<file path="src/rtl/mem_dp_burst_ctl_pkg.sv">
// Shared types and constants for the dual-port memory burst initiator.
package mem_dp_burst_ctl_pkg;
   localparam int unsigned MEM_DEPTH = 512;
   localparam int unsigned ADR_W     = 9;
   localparam int unsigned DATA_W    = 32;
   localparam int unsigned LEN_W     = 4;
   localparam int unsigned BE_W      = DATA_W / 8;

   typedef enum logic [1:0] {
      ST_IDLE  = 2'd0,
      ST_WRITE = 2'd1,
      ST_READ  = 2'd2,
      ST_CLEAR = 2'd3
   } state_e;

   typedef struct packed {
      logic              last;
      logic [DATA_W-1:0] data;
   } rsp_t;
endpackage

</file>
<file path="src/rtl/mem_dp_rsp_buf.sv">
// Two-entry response FIFO holding {last, data}; occupancy feeds the read credit check.
module mem_dp_rsp_buf
   import mem_dp_burst_ctl_pkg::*;
(
   input  logic       clk,
   input  logic       rst_n,
   input  logic       i_push,
   input  rsp_t       i_push_entry,
   input  logic       i_pop,
   output rsp_t       o_head,
   output logic       o_valid,
   output logic [1:0] o_occ
);
   rsp_t       ent_q [2];
   rsp_t       ent_d [2];
   logic       wptr_q, wptr_d;
   logic       rptr_q, rptr_d;
   logic [1:0] occ_q, occ_d;
   logic       pop_ok;

   assign pop_ok = i_pop && (occ_q != 2'd0);

   always_comb begin
      ent_d[0] = ent_q[0];
      ent_d[1] = ent_q[1];
      wptr_d   = wptr_q ^ i_push;
      rptr_d   = rptr_q ^ pop_ok;
      occ_d    = occ_q + 2'(i_push) - 2'(pop_ok);
      if (i_push) ent_d[wptr_q] = i_push_entry;
   end

   always_ff @(posedge clk or negedge rst_n) begin
      if (!rst_n) begin
         for (int i = 0; i < 2; i++) ent_q[i] <= '0;
         wptr_q <= 1'b0;
         rptr_q <= 1'b0;
         occ_q  <= 2'd0;
      end else begin
         for (int i = 0; i < 2; i++) ent_q[i] <= ent_d[i];
         wptr_q <= wptr_d;
         rptr_q <= rptr_d;
         occ_q  <= occ_d;
      end
   end

   assign o_head  = ent_q[rptr_q];
   assign o_valid = (occ_q != 2'd0);
   assign o_occ   = occ_q;
endmodule

</file>
<file path="src/rtl/mem_dp_burst_ctl.sv">
// Burst read/write/clear initiator for one port of the 512x32 byte-enabled memory.
module mem_dp_burst_ctl
   import mem_dp_burst_ctl_pkg::*;
(
   input  logic              clk,
   input  logic              rst_n,
   input  logic              i_clr,
   input  logic              i_req_valid,
   output logic              o_req_ready,
   input  logic              i_req_wr,
   input  logic [ADR_W-1:0]  i_req_adr,
   input  logic [LEN_W-1:0]  i_req_len,
   input  logic [BE_W-1:0]   i_req_be,
   input  logic              i_wr_valid,
   output logic              o_wr_ready,
   input  logic [DATA_W-1:0] i_wr_data,
   output logic              o_rd_valid,
   input  logic              i_rd_ready,
   output logic [DATA_W-1:0] o_rd_data,
   output logic              o_rd_last,
   output logic              o_busy,
   output logic              o_mem_en,
   output logic [BE_W-1:0]   o_mem_wen,
   output logic [ADR_W-1:0]  o_mem_adr,
   output logic [DATA_W-1:0] o_mem_wdata,
   input  logic [DATA_W-1:0] i_mem_rdata
);
   state_e             state_q, state_d;
   logic [ADR_W-1:0]   adr_q, adr_d;
   logic [LEN_W-1:0]   rem_q, rem_d;
   logic [BE_W-1:0]    be_q, be_d;
   logic               infl_q, infl_d;
   logic               infl_last_q, infl_last_d;
   logic [1:0]         occ;
   logic [2:0]         used_c;
   logic               rd_pop;
   logic               rd_issue;
   rsp_t               head;

   // A pop this cycle frees its slot, which keeps reads at one beat per cycle.
   assign rd_pop   = o_rd_valid && i_rd_ready;
   assign used_c   = 3'(occ) + 3'(infl_q) - 3'(rd_pop);
   assign rd_issue = (state_q == ST_READ) && (used_c < 3'd2);

   always_comb begin
      state_d     = state_q;
      adr_d       = adr_q;
      rem_d       = rem_q;
      be_d        = be_q;
      infl_d      = rd_issue;
      infl_last_d = rd_issue && (rem_q == '0);
      o_mem_en    = 1'b0;
      o_mem_wen   = '0;
      o_mem_wdata = '0;
      case (state_q)
         ST_IDLE: begin
            if (i_clr) begin
               state_d = ST_CLEAR;
               adr_d   = '0;
            end else if (i_req_valid) begin
               adr_d   = i_req_adr;
               rem_d   = i_req_len;
               be_d    = i_req_be;
               state_d = i_req_wr ? ST_WRITE : ST_READ;
            end
         end
         ST_WRITE: begin
            if (i_wr_valid) begin
               o_mem_en    = 1'b1;
               o_mem_wen   = be_q;
               o_mem_wdata = i_wr_data;
               adr_d       = adr_q + ADR_W'(1);
               rem_d       = rem_q - LEN_W'(1);
               if (rem_q == '0) state_d = ST_IDLE;
            end
         end
         ST_READ: begin
            if (rd_issue) begin
               o_mem_en = 1'b1;
               adr_d    = adr_q + ADR_W'(1);
               rem_d    = rem_q - LEN_W'(1);
               if (rem_q == '0) state_d = ST_IDLE;
            end
         end
         ST_CLEAR: begin
            o_mem_en  = 1'b1;
            o_mem_wen = '1;
            adr_d     = adr_q + ADR_W'(1);
            if (adr_q == ADR_W'(MEM_DEPTH - 1)) state_d = ST_IDLE;
         end
         default: state_d = ST_IDLE;
      endcase
   end

   always_ff @(posedge clk or negedge rst_n) begin
      if (!rst_n) begin
         state_q     <= ST_IDLE;
         adr_q       <= '0;
         rem_q       <= '0;
         be_q        <= '0;
         infl_q      <= 1'b0;
         infl_last_q <= 1'b0;
      end else begin
         state_q     <= state_d;
         adr_q       <= adr_d;
         rem_q       <= rem_d;
         be_q        <= be_d;
         infl_q      <= infl_d;
         infl_last_q <= infl_last_d;
      end
   end

   mem_dp_rsp_buf u_rsp_buf (
      .clk          (clk),
      .rst_n        (rst_n),
      .i_push       (infl_q),
      .i_push_entry ('{last: infl_last_q, data: i_mem_rdata}),
      .i_pop        (rd_pop),
      .o_head       (head),
      .o_valid      (o_rd_valid),
      .o_occ        (occ)
   );

   assign o_rd_data   = head.data;
   assign o_rd_last   = head.last;
   assign o_req_ready = (state_q == ST_IDLE) && !i_clr;
   assign o_wr_ready  = (state_q == ST_WRITE);
   assign o_busy      = (state_q != ST_IDLE) || infl_q || (occ != 2'd0);
   assign o_mem_adr   = adr_q;
endmodule

</file>
<file path="config.mk">
export PLATFORM = asap7
export DESIGN_NAME = mem_dp_burst_ctl
export DESIGN_NICKNAME = d
export VERILOG_FILES = /design/src/rtl/mem_dp_burst_ctl_pkg.sv /design/src/rtl/mem_dp_rsp_buf.sv /design/src/rtl/mem_dp_burst_ctl.sv
export SDC_FILE = /design/constraint.sdc
export NUM_CORES = 1
export LEC_CHECK = 0
export BUFFER_PORTS_ARGS = -buffer_cell BUFx3_ASAP7_75t_R
export CAP_MARGIN = 10
export CORE_ASPECT_RATIO = 1.2
export CORE_MARGIN = 1.5
export CORE_UTILIZATION = 36
export CORNER = WC
export CTS_CLUSTER_SIZE = 12
export DETAILED_ROUTE_END_ITERATION = 10
export PLACE_DENSITY = 0.72
export SLEW_MARGIN = 0
export SYNTH_ARGS = -nofsm -noshare
export SYNTH_HDL_FRONTEND = slang
export SYNTH_HIERARCHICAL = 1
export SYNTH_MINIMUM_KEEP_SIZE = 0
export SYNTH_SLANG_ARGS = --single-unit
</file>
<file path="constraint.sdc">
# times in ps, capacitances in fF
create_clock -name clk -period 510 [get_ports clk]
set_clock_uncertainty 5 [all_clocks]
set_input_delay 76.5 -clock clk [delete_from_list [all_inputs] [get_ports clk]]
set_output_delay 76.5 -clock clk [all_outputs]
set_load 2 [all_outputs]
</file>
==> results.yml <==
sta:
  finalMaxSlewViolations: 0
  fmax_mhz: 1883
  max_slew_margin: 0.3361
  layout_setup_ws_ps: -20.99
  rsz0062_at_grt: "true"
  hold_viol: 0
  hold_ws_ps: 7.728
  post-route-period-util: 1.041
  worstMarginPinSlew_ps: 212.5
  setup_violations: 1
  finalCriticalPeriod_ps: 531.0
logic_synthesis:
  yosys.area_share.simple: 0.2311
  synth_compound_area_frac: 0.2117
  synth_flop_cell: "DFFASRHQNx1"
  synth_xor_area_frac: 0.01069
  yosysMostFrequentCell: "DFFASRHQNx1"
  synth_async_sr_flop_share: 1.000
  synth_warnings: 33
  netlist_area_um2: 75.01
  synth_comb_area_leader: "simple AND/OR/NAND/NOR gates"
  synth-seq-cells: 91
  synth.area.top_cells: "DFFASRHQNx1, AO21x1, NAND2x1, OA21x2, AND3x1"
  synthAdderAreaFrac: 0
  synthTopCellsByCount: "DFFASRHQNx1, AO21x1, INVx1, NAND2x1, AND3x1"
  synth_top_area_share: 0.4599
  synthCells: 547
  syn_avg_cell_area_um2: 0.1371
  seq_area_frac_synth: 0.4599
  yosysUniqueCellTypes: 34
  yosysTopAreaCell: "DFFASRHQNx1"
floorplan:
  start_util: 0.3650
  dieArea_um2: 304.3
  ios: 171
  rows: 58
  core_area_um2: 205.5
  dieWidth_um: 16.18
  die_h_um: 18.81
placed_design:
  port_buffers: 170
  preCtsSetupSlack_ps: 41.02
  dp_hpwl_um: 1316
  gp_congestion: 0.5390
  dp_cells: 908
setup_path:
  worstSetupStartpoint: "u_rsp_buf/o_occ[0]$_DFF_PN0_"
  crit_type: "reg2out"
  r2r_cells: 7
  reg2reg_from: "u_rsp_buf/o_occ[0]$_DFF_PN0_"
  crit_path_end_kind: "primary output"
  ff2ff_setup_slack_ps: 36
  endpoint: "o_mem_en"
  reg2reg_to: "o_mem_adr[4]$_DFFE_PN0P_"
  path_max_fanout: 4
  crit_arrival_ps: 449
  crit_path_start_kind: "flop"
  critPathRequiredTime_ps: 429
grt:
  overflow: 0
  grt_max_degree: 58
  grt_pass1_vias: 5616
  grt_pass1_wl_um: 2852
  grt_usage: 0.07053
cts:
  htreeDepth: 3
  cts.sinks: 91
  clock_latency_ps: 96
  cts_made_buffers: 9
  cts.clk_slew.worst_paths_ps: 41
  clk_path_buf_depth: 2
  cts_tree: "built"
  cts_root_buf: "BUFx4"
routing:
  avgRoutedWirePerCell_um: 1.840
  drc_errors: 0
  vias: 5874
  detail_route.vias_per_cell: 6.056
  drt-initial-drc-count: 119
  drt_pre_antenna_iters: 4
  finalWirelength_um: 1785
  antenna_left: 0
run_status:
  violations: "setup timing"
  status: "finished, violations left"
layout:
  fin_nets: 937
  register_area_um2: 34.50
  fill_cells: 1117
  antenna_cells: 0
  fin_util: 0.4901
  multi_input_area_um2: 34.07
  syn_to_final_growth_pct: 34.27
  layout.cells.non_filler: 970
  drive_above_1_share: 0.4204
power:
  p_leak_nw: 1064
  irDropWorstVdd_mv: 2.786
  powerDensity_mw_per_mm2: 9934
min_path:
  holdCritPathClass: "in2reg"
run:
  drv_cap: 0
==> cells by family (layout without fill, tap and decap cells) <==
kind of cell | count (synthesis) | count (layout)
AND/OR/NAND/NOR | 194 | 194
XOR/XNOR | 5 | 5
flip-flops | 91 | 91
AO/OA/AOI/OAI | 154 | 154
other | 2 | 91
buffers and inverters | 101 | 319
==> repair_timing <==
action	CTS	global route
hold endpoints to repair	37	2
pin swaps	5	0
setup buffers	7	0
hold buffers	37	2
endpoints found under the setup margin	33	33
resized for setup	2	3
==> critical path: stages, from the launching register on <==
cell and delay [ps]:
DFFASRHQNx1 111, INVx1 39, INVx1 27, OR3x1 52
AND5x1 44, OR3x1 47, BUFx3 33
==> state kept, by name, indices dropped and copies added (netlist names), 2 cells and up <==
register         count
u_rsp_buf/ent_q     66
o_mem_adr            9
be_q                 4
rem_q                4
state_q              2
u_rsp_buf/o_occ      2
==> per-layer routing <==
layer / GRT usage / wire length (um)
M7: 0 / 0
M6: 0 / 0
M5: 0.02859 / 99
M4: 0.02537 / 160
M3: 0.1408 / 876
M2: 0.1510 / 647
==> cell type report <==
| class | instances | share of cell area |
|---|---|---|
| tie cells | 91 | 0.03952 |
| flip-flops and latches | 91 | 0.3425 |
| clock buffers | 11 | 0.01187 |
| inverters | 66 | 0.02953 |
| repair buffers | 237 | 0.2003 |
| well taps | 116 | 0.03358 |
| multi-input cells | 353 | 0.3383 |
| clock inverters | 5 | 0.004343 |
==> per-stage QoR <==
| stage | TNS, ps | total power, W | cell area (um2) |
|---|---|---|---|
| after CTS | -23.49 | 0.001008 | 100.5 |
| after global routing | -40.33 | 0.001045 | 100.7 |
| final | -20.99 | 0.001001 | 100.7 |
| after global placement | 0 | 0.0009023 | 95.62 |
| after detailed placement | 0 | 0.0009054 | 95.62 |
| after floorplan | 0 | 0.0007433 | 78.91 |
==> cells in the final DEF (no fill, tap or decap), drive strengths merged, types with 11 or more instances in the layout <==
| master | instances |
|---|---|
| BUF | 248 |
| DFFASRHQN | 91 |
| NAND2 | 49 |
| AND3 | 44 |
| AO21 | 77 |
| TIEHI | 91 |
| OA21 | 38 |
| AND2 | 40 |
| INV | 71 |
| OAI22 | 11 |
| NOR2 | 41 |
==> power breakdown <==
group / internal, W / switching [W] / leakage [nW] / total, W
clock network: 0.0000370 / 0.0000582 / 27.1 / 0.0000952
registers: 0.000264 / 0.0000511 / 205 / 0.000315
logic: 0.000310 / 0.000280 / 832 / 0.000590
total: 0.000611 / 0.000389 / 1060 / 0.00100
==> how the worst min path moves through the flow <==
| stage | from | end | slack (ps) | cells after the start |
|---|---|---|---|---|
| after global routing | i_req_wr | state_q[1]$_DFFE_PN0P_ | 3 | 3 |
| after CTS | i_mem_rdata[11] | u_rsp_buf/ent_q[44]$_DFFE_PN0P_ | 0.3 | 2 |
| after floorplan | rst_n | be_q[0]$_DFFE_PN0P_ | 43 | 0 |
| after detailed placement | rem_q[2]$_DFFE_PN0P_ | rem_q[2]$_DFFE_PN0P_ | 77 | 1 |
| final | i_req_wr | state_q[1]$_DFFE_PN0P_ | 8 | 3 |
| after global placement | rem_q[2]$_DFFE_PN0P_ | rem_q[2]$_DFFE_PN0P_ | 78 | 1 |
Note: power is estimated with default switching activity, not from simulation.
